## src/rtl/led_line_arbiter.sv

```systemverilog
// led_line_arbiter
//   Shares one LED-panel write port between two line-write requesters and a
//   full-panel clear. A granted line job walks the 32 columns of one panel
//   line, issuing one pixel write per column and waiting for ctrl_done
//   between writes. A clear job walks all 32x32 pixels writing zero.
//
// Ports
//   clk25        system clock, rising edge
//   resetn       synchronous, active-low reset
//   req[1:0]     per-requester line-write request, held until granted
//   line[9:0]    {line1,line0}   5-bit target panel line per requester
//   value[63:0]  {value1,value0} 32-bit on/off column mask per requester
//   color[47:0]  {color1,color0} 24-bit RGB colour per requester
//   grant[1:0]   one-cycle grant pulse; request fields captured that cycle
//   done[1:0]    one-cycle pulse when the granted job finishes or aborts
//   clear        one-cycle full-panel clear request
//   busy         high whenever the arbiter is not idle
//   timeout_err  sticky: a panel write never saw ctrl_done in time
//   ctrl_wr      panel write strobe (4'b0111 while a write is pending)
//   ctrl_addr    panel byte address
//   ctrl_wdat    pixel data {8'h00, rgb}
//   ctrl_done    panel write-complete pulse
module led_line_arbiter #(
    parameter int TIMEOUT = 255
) (
    input  logic        clk25,
    input  logic        resetn,
    input  logic [1:0]  req,
    input  logic [9:0]  line,
    input  logic [63:0] value,
    input  logic [47:0] color,
    output logic [1:0]  grant,
    output logic [1:0]  done,
    input  logic        clear,
    output logic        busy,
    output logic        timeout_err,
    output logic [3:0]  ctrl_wr,
    output logic [15:0] ctrl_addr,
    output logic [31:0] ctrl_wdat,
    input  logic        ctrl_done
);
    localparam logic [2:0] S_IDLE     = 3'd0;
    localparam logic [2:0] S_ISSUE    = 3'd1;
    localparam logic [2:0] S_WAIT     = 3'd2;
    localparam logic [2:0] S_NEXT     = 3'd3;
    localparam logic [2:0] S_COMPLETE = 3'd4;

    // Wait counter only needs to reach TIMEOUT-1.
    localparam int WCW = (TIMEOUT > 1) ? $clog2(TIMEOUT) : 1;
    localparam logic [WCW-1:0] WAIT_LAST = WCW'(TIMEOUT - 1);

    // Per-requester views of the packed request buses.
    logic [4:0]  req_line  [2];
    logic [31:0] req_value [2];
    logic [23:0] req_color [2];

    genvar gi;
    generate
        for (gi = 0; gi < 2; gi++) begin : g_unpack
            assign req_line[gi]  = line[gi*5 +: 5];
            assign req_value[gi] = value[gi*32 +: 32];
            assign req_color[gi] = color[gi*24 +: 24];
        end
    endgenerate

    logic [2:0]     state_reg,       state_next;
    logic [4:0]     col_reg,         col_next;
    logic [4:0]     line_reg,        line_next;
    logic [31:0]    value_reg,       value_next;
    logic [23:0]    color_reg,       color_next;
    logic           owner_reg,       owner_next;
    logic           is_clear_reg,    is_clear_next;
    logic           rr_reg,          rr_next;       // 1: requester 1 favoured
    logic           clear_pend_reg,  clear_pend_next;
    logic [WCW-1:0] wait_cnt_reg,    wait_cnt_next;
    logic [1:0]     grant_reg,       grant_next;
    logic [1:0]     done_reg,        done_next;
    logic           timeout_err_reg, timeout_err_next;
    logic [3:0]     ctrl_wr_reg,     ctrl_wr_next;
    logic [15:0]    ctrl_addr_reg,   ctrl_addr_next;
    logic [31:0]    ctrl_wdat_reg,   ctrl_wdat_next;

    // Round-robin pick: requester 0 wins unless requester 1 is favoured
    // and also requesting (or requester 0 is not requesting at all).
    logic       pick;
    logic [4:0] row_offs;
    logic [1:0] owner_done;

    assign pick       = (req[0] && (!rr_reg || !req[1])) ? 1'b0 : 1'b1;
    // Panel columns are stored bottom line first, hence 31 - line.
    assign row_offs   = 5'd31 - line_reg;
    assign owner_done = is_clear_reg ? 2'b00 : (owner_reg ? 2'b10 : 2'b01);

    always_comb begin
        state_next       = state_reg;
        col_next         = col_reg;
        line_next        = line_reg;
        value_next       = value_reg;
        color_next       = color_reg;
        owner_next       = owner_reg;
        is_clear_next    = is_clear_reg;
        rr_next          = rr_reg;
        clear_pend_next  = clear_pend_reg | clear;
        wait_cnt_next    = wait_cnt_reg;
        grant_next       = 2'b00;
        done_next        = 2'b00;
        timeout_err_next = timeout_err_reg;
        ctrl_wr_next     = ctrl_wr_reg;
        ctrl_addr_next   = ctrl_addr_reg;
        ctrl_wdat_next   = ctrl_wdat_reg;

        case (state_reg)
            S_IDLE: begin
                if (clear_pend_reg) begin
                    // Only a clear arriving this very cycle survives the grant.
                    clear_pend_next = clear;
                    is_clear_next   = 1'b1;
                    line_next       = 5'd0;
                    col_next        = 5'd0;
                    value_next      = 32'h0;
                    color_next      = 24'h0;
                    state_next      = S_ISSUE;
                end else if (req != 2'b00) begin
                    grant_next[pick] = 1'b1;
                    owner_next       = pick;
                    rr_next          = ~pick;
                    is_clear_next    = 1'b0;
                    line_next        = req_line[pick];
                    value_next       = req_value[pick];
                    color_next       = req_color[pick];
                    col_next         = 5'd0;
                    state_next       = S_ISSUE;
                end
            end
            S_ISSUE: begin
                ctrl_addr_next = {4'b0000, col_reg, row_offs, 2'b00};
                ctrl_wdat_next = value_reg[col_reg] ? {8'h00, color_reg} : 32'h0;
                ctrl_wr_next   = 4'b0111;
                wait_cnt_next  = '0;
                state_next     = S_WAIT;
            end
            S_WAIT: begin
                if (ctrl_done) begin
                    ctrl_wr_next = 4'b0000;
                    state_next   = S_NEXT;
                end else if (wait_cnt_reg == WAIT_LAST) begin
                    // Panel stopped answering: abandon the rest of the job.
                    ctrl_wr_next     = 4'b0000;
                    timeout_err_next = 1'b1;
                    done_next        = owner_done;
                    state_next       = S_COMPLETE;
                end else begin
                    wait_cnt_next = wait_cnt_reg + WCW'(1);
                end
            end
            S_NEXT: begin
                col_next = col_reg + 5'd1;
                if (col_reg == 5'd31) begin
                    if (is_clear_reg && line_reg != 5'd31) begin
                        line_next  = line_reg + 5'd1;
                        state_next = S_ISSUE;
                    end else begin
                        done_next  = owner_done;
                        state_next = S_COMPLETE;
                    end
                end else begin
                    state_next = S_ISSUE;
                end
            end
            S_COMPLETE: begin
                state_next = S_IDLE;
            end
            default: begin
                state_next = S_IDLE;
            end
        endcase
    end

    always_ff @(posedge clk25) begin
        if (!resetn) begin
            state_reg       <= S_IDLE;
            col_reg         <= 5'd0;
            line_reg        <= 5'd0;
            value_reg       <= 32'h0;
            color_reg       <= 24'h0;
            owner_reg       <= 1'b0;
            is_clear_reg    <= 1'b0;
            rr_reg          <= 1'b0;
            clear_pend_reg  <= 1'b0;
            wait_cnt_reg    <= '0;
            grant_reg       <= 2'b00;
            done_reg        <= 2'b00;
            timeout_err_reg <= 1'b0;
            ctrl_wr_reg     <= 4'b0000;
            ctrl_addr_reg   <= 16'h0;
            ctrl_wdat_reg   <= 32'h0;
        end else begin
            state_reg       <= state_next;
            col_reg         <= col_next;
            line_reg        <= line_next;
            value_reg       <= value_next;
            color_reg       <= color_next;
            owner_reg       <= owner_next;
            is_clear_reg    <= is_clear_next;
            rr_reg          <= rr_next;
            clear_pend_reg  <= clear_pend_next;
            wait_cnt_reg    <= wait_cnt_next;
            grant_reg       <= grant_next;
            done_reg        <= done_next;
            timeout_err_reg <= timeout_err_next;
            ctrl_wr_reg     <= ctrl_wr_next;
            ctrl_addr_reg   <= ctrl_addr_next;
            ctrl_wdat_reg   <= ctrl_wdat_next;
        end
    end

    assign grant       = grant_reg;
    assign done        = done_reg;
    assign busy        = (state_reg != S_IDLE);
    assign timeout_err = timeout_err_reg;
    assign ctrl_wr     = ctrl_wr_reg;
    assign ctrl_addr   = ctrl_addr_reg;
    assign ctrl_wdat   = ctrl_wdat_reg;

endmodule

```

## config.mk

```make
export PLATFORM = asap7
export DESIGN_NAME = led_line_arbiter
export DESIGN_NICKNAME = d
export VERILOG_FILES = /design/src/rtl/led_line_arbiter.sv
export SDC_FILE = /design/constraint.sdc
export NUM_CORES = 1
export LEC_CHECK = 0
export ABC_AREA = 1
export BUFFER_PORTS_ARGS = -buffer_cell BUFx4_ASAP7_75t_R
export CORE_ASPECT_RATIO = 1.1
export CORE_MARGIN = 1.5
export CORE_UTILIZATION = 29
export CORNER = BC
export CTS_CLUSTER_DIAMETER = 25
export CTS_CLUSTER_SIZE = 16
export DETAILED_ROUTE_END_ITERATION = 16
export MAX_ROUTING_LAYER = M5
export PLACE_DENSITY = 0.64
export SYNTH_ARGS = -nofsm -noshare
export SYNTH_HDL_FRONTEND = slang
export SYNTH_SLANG_ARGS = --single-unit
```

## constraint.sdc

```tcl
# times in ps, capacitances in fF
create_clock -name clk25 -period 199 [get_ports clk25]
set_clock_uncertainty 10 [all_clocks]
set_input_delay 29.85 -clock clk25 [delete_from_list [all_inputs] [get_ports clk25]]
set_output_delay 29.85 -clock clk25 [all_outputs]
set_load 1 [all_outputs]
```

==> metrics, run 1 <==
DRT Pass-1 Iters=3; Die Area=447 sq um; R2R Path Start=col_reg[0]; Clock Sinks=121; Core Box Area=321 sq um; WS Path Type=flip-flop to flip-flop; Post-Syn Instances=815; routed wire length=2410 microns; r2r worst-path depth=10; vias in the first global route=7,406; worst-path fanout max=7; final worst path period share=103%; via count=7,587; reg2reg end=ctrl_wdat[5]; Yosys cell types=27; Placed Cells=1,118; Syn. warnings=1; layout cell share with drive strength beyond 1=42.7%; Post-synth top flop=DFFHQNx1; flop2flop setup slack=-5 ps; post-synthesis sequential area ratio=37.0%; Critical Path RT=240 ps; power per cell area=26,600 nW/um^2; violated checks=negative setup slack; Hold EP=color_reg[5]; worst slew pin tran=90.0 ps; min-delay worst type=input pin to flip-flop; Max IR drop VDD=0.00718 V; cell area after synthesis=95.4 sq um; first-pass GRT wire length=3740 microns; largest net degree at the start of global routing=61; Async SR Flop Fraction=0%; fin util=41.1%; Final Wtd Congestion=0.572; Yosys top cell area share=37.0%; fill count=1,600; status=finished, violations left; grt total ovfl=0; RSZ-0062 raised after global routing=yes; crit path time final=204 ps; Worst setup EP type=flip-flop; Final #Nets=1,224; IO buf count=170; worst skew pair latency=62 ps; DP Wirelength=1820 microns; Final Worst Setup Slack=-5.46 ps; 1st-iter DRT viols=188; post-DR vias/cell=6.08; synthesized flop and latch total=121; area growth from synthesis to layout=38.2%; Hold Path Origin=color[29]; Final Hold Fails=0; CTS tree=built; Rows=69; DRT antenna net count=0; setup TNS=-72.0 ps; fmax=4890 MHz; total power=0.00350 W; CP peak stage delay=42 ps; CTS Root Cell=BUFx4; number of setup violations in the final report=26; synth top area cells=DFFHQNx1 37%, AO32x1 7.0%, NAND2x1 6.5%, AO21x1 6.4%, OAI21x1 6.2%; Yosys top cell by area=DFFHQNx1; Slew Limit Fails=0; antenna cells=0; Crit-path slowest cell=DFFHQNx2; DR DRC count=0; Hold Slack=1.63 ps; Clock Tree Buf Depth=2; IO Pins=186; Critical Path Start Type=flip-flop; final non-filler cell total=1,247; hold path depth=4; wire per inst=1.94 microns; Starting Density=29.7%; die width=20.3 microns; top-count cell post-synth=INVx1; Critical Path AT=246 ps; max_cap viols=0; crit path cell chain=BUFx6f > BUFx6f > NOR2x1 > OAI21x1 > AOI21x1 > OAI21x1 > AOI21x1 > BUFx6f > OAI21x1 > NAND2x1; list of most frequent post-synthesis cells=124 x INVx1, 121 x DFFHQNx1, 71 x NAND2x1; syn avg cell area=0.117 sq um; H-Tree Depth=4; headroom to the max-slew limit=71.9%; total CTS buffers=17; Die Span Y=22.0 microns; GRT Util Overall=8.51%; max reg flops=32; LEAKAGE=86.6 nW; Reg clk slew, reported paths=13 ps
critical path, delay by kind of cell, from the launching register on:
kind,cells,cell delay (ps)
buf+inv,3,57
simple gates,2,18
compound gates,5,58
flops,1,42
metrics by stage:
stage / worst slack [ps] / instance area, sq um
detailed placement: -13.5 / 117
CTS: -4.23 / 131
floorplan: -12.5 / 96.1
finish: -5.46 / 132
global route: -12.9 / 132
global placement: -9.66 / 117
timing repair:
action | CTS | global route
gates resized for setup | 15 | 9
setup buffers | 6 | 7
endpoints found under the hold margin | 69 | 1
endpoints found under the setup margin | 25 | 47
cloned | 5 | 0
hold buffers | 79 | 1
pin swaps | 5 | 8
worst max-delay path by stage:
stage	startpoint	endpoint	slack, ps	cells after the start
after floorplan	col_reg[0]	ctrl_wdat[10]	-13	10
after CTS	col_reg[0]	line_reg[0]	-4	10
after detailed placement	col_reg[0]	ctrl_wdat[5]	-13	9
after global routing	col_reg[0]	ctrl_wdat[4]	-13	10
after global placement	col_reg[0]	ctrl_wdat[4]	-10	9
final	col_reg[0]	ctrl_wdat[5]	-5	10
power by group:
| group | total (W) | internal, W | switching, W |
|---|---|---|---|
| clock | 0.00116 | 0.000697 | 0.000462 |
| combinational | 0.00115 | 0.000581 | 0.000565 |
| sequential | 0.00119 | 0.00113 | 0.0000636 |
kinds of logic after synthesis:
family,Yosys count,share of synthesized area [%]
xor gates and xnor gates,6,1.01
AOI/OAI and AO/OA,241,27.1
DFF,121,37.0
and+or+nand+nor,245,22.5
other,1,0.0459
buffers and inverters,201,12.3
layout make-up:
type	instances	area, sq um	area share [%]
clock buffer	21	4.59	3.49
clock inverter	11	1.78	1.35
inverter	130	5.86	4.45
multi-input combinational	493	48.9	37.1
sequential	121	35.3	26.8
tap	138	4.02	3.05
tie	15	0.656	0.498
timing repair buffer	317	30.6	23.2
timing repair inverter	1	0.0729	0.0553
layout by cell type (no fill, tap or decap), types with 2 or more instances in the layout:
| cell | count |
|---|---|
| AND2x2 | 65 |
| AND3x1 | 40 |
| AO21x1 | 70 |
| AO32x1 | 57 |
| AOI211x1 | 2 |
| AOI21x1 | 24 |
| BUFx10 | 17 |
| BUFx2 | 80 |
| BUFx24 | 2 |
| BUFx3 | 43 |
| BUFx4 | 170 |
| BUFx4f | 2 |
| BUFx6f | 22 |
| CKINVDCx5p33 | 3 |
| DFFHQNx1 | 120 |
| INVx1 | 121 |
| INVx2 | 8 |
| INVx3 | 3 |
| INVx5 | 3 |
| INVx6 | 4 |
| NAND2x1 | 69 |
| NAND2x2 | 3 |
| NOR2x1 | 59 |
| NOR2x2 | 3 |
| OA211x2 | 2 |
| OA21x2 | 31 |
| OAI21x1 | 51 |
| OAI22x1 | 4 |
| OR2x2 | 2 |
| OR4x1 | 3 |
| TIELOx1 | 15 |
| XNOR2x2 | 2 |
| XOR2x2 | 4 |
routing by layer:
| metal | GRT usage, % | vias up | wire length [microns] | share of wire [%] |
|---|---|---|---|---|
| M1 | - | 3214 | - | - |
| M2 | 13.8 | 3953 | 935 | 39 |
| M3 | 13.3 | 320 | 1180 | 49 |
| M4 | 2.02 | 100 | 177 | 7.3 |
| M5 | 2.64 | 0 | 122 | 5.1 |
| M6 | - | 0 | 0 | 0 |
| M7 | - | - | 0 | 0 |
Power figures use the tool's default switching activity.
==> run 2, diff against run 1 <==
--- a/config.mk
+++ b/config.mk
@@ -9,13 +9,13 @@
 export BUFFER_PORTS_ARGS = -buffer_cell BUFx4_ASAP7_75t_R
 export CORE_ASPECT_RATIO = 1.1
 export CORE_MARGIN = 1.5
-export CORE_UTILIZATION = 29
+export CORE_UTILIZATION = 40
 export CORNER = BC
 export CTS_CLUSTER_DIAMETER = 25
 export CTS_CLUSTER_SIZE = 16
 export DETAILED_ROUTE_END_ITERATION = 16
 export MAX_ROUTING_LAYER = M5
-export PLACE_DENSITY = 0.64
+export PLACE_DENSITY = 0.78
 export SYNTH_ARGS = -nofsm -noshare
 export SYNTH_HDL_FRONTEND = slang
 export SYNTH_SLANG_ARGS = --single-unit
==> run 2 against run 1 <==
The run still ends with negative setup slack unresolved; non-clock buffer count is 1 higher; routed wire length is 5.8% lower; sequential share of layout area is 0.053 points higher; utilization is 15 points higher; clock power hardly changed; combinational power hardly changed; register-to-register slack better by 3 ps; count of clock-buffer cells in the layout is 7 higher; sequential cell count stayed put; critical path depth is 5 lower; via count is 2.3% higher; cell area is 0.20% lower; critical path type is now flip-flop to output port; largest cell class unchanged.
==> metrics, run 2 (synthesis gave the netlist of run 1 again) <==
max_cap viols=0; most common cell after layout, fill and taps aside=BUFx4; GRT Util Overall=10.4%; Critical Path AT=162 ps; min-delay worst type=input pin to flip-flop; power per cell area=26,400 nW/um^2; largest net degree at the start of global routing=110; Final #Nets=1,224; Critical Path RT=159 ps; WS Path Type=flip-flop to output port; Starting Density=40.8%; DP Wirelength=1630 microns; total CTS buffers=17; antenna cells=0; Core Box Area=234 sq um; RSZ-0062 raised after global routing=yes; setup TNS=-23.2 ps; violated checks=negative setup slack; Die Span Y=19.2 microns; wire per inst=1.86 microns; DRT Pass-1 Iters=4; post-DR vias/cell=6.33; Reg clk slew, reported paths=11 ps; DR DRC count=0; routed wire length=2280 microns; layout cell share with drive strength beyond 1=44.0%; Die Area=340 sq um; Final Worst Setup Slack=-2.99 ps; most frequent cells in the layout=170 x BUFx4, 122 x INVx1, 120 x DFFHQNx1; Clock Tree Buf Depth=2; grt total ovfl=0; CTS tree=built; status=finished, violations left; CTS Root Cell=BUFx4; max reg flops=32; headroom to the max-slew limit=71.1%; IO buf count=170; Critical Path Start Type=flip-flop; worst skew pair latency=61 ps; Final Hold Fails=0; final worst path period share=102%; 1st-iter DRT viols=168; Worst setup EP type=output port; Rows=59; Final Wtd Congestion=0.583; area growth from synthesis to layout=37.9%; total power=0.00347 W; worst slew pin tran=92.4 ps; via count=7,763; LEAKAGE=87.8 nW; DRT antenna net count=0; Max IR drop VDD=0.00956 V; H-Tree Depth=4; number of setup violations in the final report=21; vias in the first global route=7,429; fmax=4950 MHz; Clock Sinks=121; crit path time final=202 ps; IO Pins=186; worst-path fanout max=3; die width=17.7 microns; first-pass GRT wire length=3540 microns; Slew Limit Fails=0
[run 2: changes by cell type in the layout (fill, tap and decap cells not counted), moves of 2 or more]
cell | previous run | this run
BUFx12 | 1 | 4
CKINVDCx5p33 | 3 | 0
INVx2 | 8 | 6
NAND2x2 | 3 | 18
INVx6 | 4 | 0
BUFx3 | 43 | 45
INVx5 | 3 | 1
NAND2x1 | 69 | 54
BUFx2 | 80 | 84
BUFx6f | 22 | 19
BUFx4f | 2 | 4
[run 2: timing repair]
action                     4_1_cts  5_1_grt
gates resized for setup          9       26
cloned                           0        2
hold buffers                    75        7
setup endpoints to repair       30       46
setup buffers                    3        7
pin swaps                        8        5
hold endpoints to repair        68        6
[run 2: metal layers]
metal | vias up | wire length (microns) | GRT usage [%]
M7 | - | 0 | -
M6 | 0 | 0 | -
M5 | 0 | 142 | 3.57
M4 | 115 | 172 | 2.77
M3 | 410 | 1110 | 16.0
M2 | 4025 | 854 | 16.9
M1 | 3213 | - | -
[run 2: final timing paths]
path	start	end	slack (ps)	depth (start not counted)
max	state_reg[0]	busy	-3	5
max reg2reg	col_reg[0]	line_reg[4]	-2	8
min	line[7]	line_reg[2]	3	6
min reg2reg	owner_reg	done[0]	26	1
[run 2: stage by stage]
| stage | hold WS, ps | setup WS [ps] | instance area (sq um) | utilization [%] | instances |
|---|---|---|---|---|---|
| floorplan | 25.3 | -12.5 | 96.1 | - | 829 |
| CTS | 0.195 | -2.82 | 129 | 55.0 | 1210 |
| global placement | 26.6 | -5.71 | 117 | 50.1 | 1101 |
| global route | 0.357 | -9.49 | 132 | 56.2 | 1226 |
| finish | 2.69 | -2.99 | 132 | 56.2 | 1226 |
| detailed placement | 26.9 | -7.12 | 117 | 50.1 | 1101 |
[run 2: cell type report]
| type | count | area [sq um] |
|---|---|---|
| Clock buffer | 28 | 5.35 |
| Clock inverter | 3 | 0.219 |
| Fill cell | 1118 | 102 |
| Inverter | 130 | 5.86 |
| Multi-Input combinational cell | 493 | 49.8 |
| Sequential cell | 121 | 35.3 |
| Tap cell | 118 | 3.44 |
| Tie cell | 15 | 0.656 |
| Timing Repair Buffer | 318 | 30.8 |
[run 2: worst max-delay path: stages (launching register included)]
cell and delay (ps):
DFFHQNx1 38, BUFx3 17, NAND2x2 8, NOR2x1 12
INVx2 11, BUFx6f 13
[run 2: power breakdown]
group	internal (W)	leakage [nW]	switching (W)
Combinational	0.000575	62.8	0.000574
Sequential	0.00113	19.8	0.0000640
Clock	0.000743	5.16	0.000383
==> run 3, diff against run 2 <==
--- a/config.mk
+++ b/config.mk
@@ -6,7 +6,6 @@
 export NUM_CORES = 1
 export LEC_CHECK = 0
 export ABC_AREA = 1
-export BUFFER_PORTS_ARGS = -buffer_cell BUFx4_ASAP7_75t_R
 export CORE_ASPECT_RATIO = 1.1
 export CORE_MARGIN = 1.5
 export CORE_UTILIZATION = 40
@@ -14,8 +13,9 @@
 export CTS_CLUSTER_DIAMETER = 25
 export CTS_CLUSTER_SIZE = 16
 export DETAILED_ROUTE_END_ITERATION = 16
+export DONT_BUFFER_PORTS = 1
 export MAX_ROUTING_LAYER = M5
-export PLACE_DENSITY = 0.78
+export PLACE_DENSITY = 0.71
 export SYNTH_ARGS = -nofsm -noshare
 export SYNTH_HDL_FRONTEND = slang
 export SYNTH_SLANG_ARGS = --single-unit
==> run 3 against run 2 <==
The flow still finishes with violations (negative setup slack); cell count rose by 4.0%; critical path depth increased by 4; routed wire length is 13% higher; register-to-register slack worse by 5 ps; utilization down 0.74 points; largest cell class unchanged.
==> metrics, run 3 (synthesis gave the netlist of run 1 again) <==
status=finished, violations left; violated checks=negative setup slack; CTS Root Cell=BUFx4; wire per inst=2.02 microns; IO buf count=0; grt total ovfl=0; Rows=59; antenna cells=0; Clock Sinks=121; DP Wirelength=1590 microns; flop2flop setup slack=-7 ps; fill count=1,118; H-Tree Depth=4; die width=17.7 microns; power per cell area=28,200 nW/um^2; WS Path Type=flip-flop to flip-flop; setup TNS=-118 ps; GRT M4 Usage=2.72%; largest net degree at the start of global routing=97; Critical Path RT=239 ps; Reg clk slew, reported paths=11 ps; Final Worst Setup Slack=-7.43 ps; layout cell share with drive strength beyond 1=44.8%; worst skew pair latency=62 ps; IO Pins=186; Core Box Area=234 sq um; Critical Path Start Type=flip-flop; GRT Util Overall=10.6%; Max IR drop VDD=0.00806 V; Die Area=340 sq um; number of setup violations in the final report=34; most common cell after layout, fill and taps aside=BUFx2; Buf/Inv on CP=2; LEAKAGE=82.6 nW; crit path cell chain=BUFx6f > NOR2x2 > AND3x1 > NAND2x1 > NOR2x1 > AOI21x1 > BUFx6f > AND2x4 > NOR2x1; final worst path period share=104%; post-DR vias/cell=6.45; Critical Path AT=246 ps; busiest grt layer=M3; worst-path fanout max=8; Final #Nets=1,272; RSZ-0062 raised after global routing=yes; Starting Density=40.8%; headroom to the max-slew limit=7.40%; Die Span Y=19.2 microns; min-delay worst type=input pin to flip-flop; DRT Pass-1 Iters=4; vias in the first global route=7,421; Crit-path slowest cell=DFFHQNx2; first-pass GRT wire length=3600 microns; Final Hold Fails=0; via count=8,229; M2 GRT Util=16.3%; max_cap viols=0; total CTS buffers=17; crit path time final=206 ps; area growth from synthesis to layout=36.1%; Worst setup EP type=flip-flop; max reg flops=32; worst slack, placed=-6.67 ps; worst slew pin tran=296 ps; Clock Tree Buf Depth=2; CP peak stage delay=51 ps; routed wire length=2580 microns; DRT antenna net count=0; CTS tree=built; most frequent cells in the layout=305 x BUFx2, 123 x INVx1, 120 x DFFHQNx1; GRT M3 Usage=16.9%; fmax=4840 MHz; Slew Limit Fails=0; Worst path top cell family by delay=simple AND/OR/NAND/NOR gates; DR DRC count=0; 1st-iter DRT viols=176; Final Wtd Congestion=0.589
==> run 3: cell types whose count changed in the layout (fill, tap and decap cells not counted), moves of 3 or more <==
| cell | previous run | this run |
|---|---|---|
| NAND2x1 | 54 | 68 |
| NAND2x2 | 18 | 4 |
| AND2x4 | 0 | 3 |
| INVx3 | 4 | 1 |
| BUFx2 | 84 | 305 |
| AND2x2 | 65 | 62 |
| BUFx4 | 170 | 1 |
| BUFx3 | 45 | 41 |
==> run 3: per-layer routing <==
metal / vias up / wire [microns]
M1: 3310 / -
M2: 4275 / 880
M3: 509 / 1320
M4: 135 / 206
M5: 0 / 169
M6: 0 / 0
M7: - / 0
==> run 3: final cells by class <==
type                    count  area, sq um  area share [%]
inverters                 130         5.85            4.50
clock buffers              28         6.04            4.65
well taps                 118         3.44            2.65
repair buffers            366         29.2            22.5
clock inverters             4        0.379           0.292
flip-flops and latches    121         35.3            27.2
multi-input cells         493         48.9            37.7
tie cells                  15        0.656           0.506
==> run 3: where the power goes <==
| part | internal, W | total, W | leakage [nW] | switching [W] |
|---|---|---|---|---|
| Clock | 0.000865 | 0.00128 | 6.09 | 0.000417 |
| Combinational | 0.000582 | 0.00118 | 56.7 | 0.000596 |
| Sequential | 0.00113 | 0.00120 | 19.8 | 0.0000657 |
==> run 3: path summary, 6_finish.rpt <==
check	start	end	depth (start not counted)
setup / recovery	col_reg[0]	line_reg[1]	9
setup reg to reg	col_reg[0]	line_reg[1]	9
hold / removal	value[17]	value_reg[17]	4
hold reg to reg	owner_reg	done[0]	1
==> run 3: what timing repair did <==
action,4_1_cts,5_1_grt
endpoints found under the setup margin,31,99
cloned,0,3
pin swaps,6,9
hold endpoints to repair,119,60
gates resized for setup,3,15
hold buffers,193,108
setup buffers,4,10
==> run 3: stage by stage <==
step / cells / total power, W / area (sq um) / hold slack [ps] / utilization (%)
5_1_grt: 1275 / 0.00375 / 130 / -0.910 / 55.5
3_3_place_gp: 925 / 0.00210 / 99.0 / 27.0 / 42.3
2_1_floorplan: 829 / 0.00198 / 96.1 / 25.3 / -
6_report: 1275 / 0.00366 / 130 / 0.660 / 55.5
4_1_cts: 1154 / 0.00354 / 120 / -19.4 / 51.2
3_5_place_dp: 925 / 0.00211 / 99.0 / 27.0 / 42.3
==> run 3: worst reg2reg max path, stage by stage (launching register included) <==
cell and delay, ps:
DFFHQNx2 51, BUFx6f 21, NOR2x2 12, AND3x1 22, NAND2x1 11, NOR2x1 14, AOI21x1 10, BUFx6f 19
AND2x4 18, NOR2x1 7
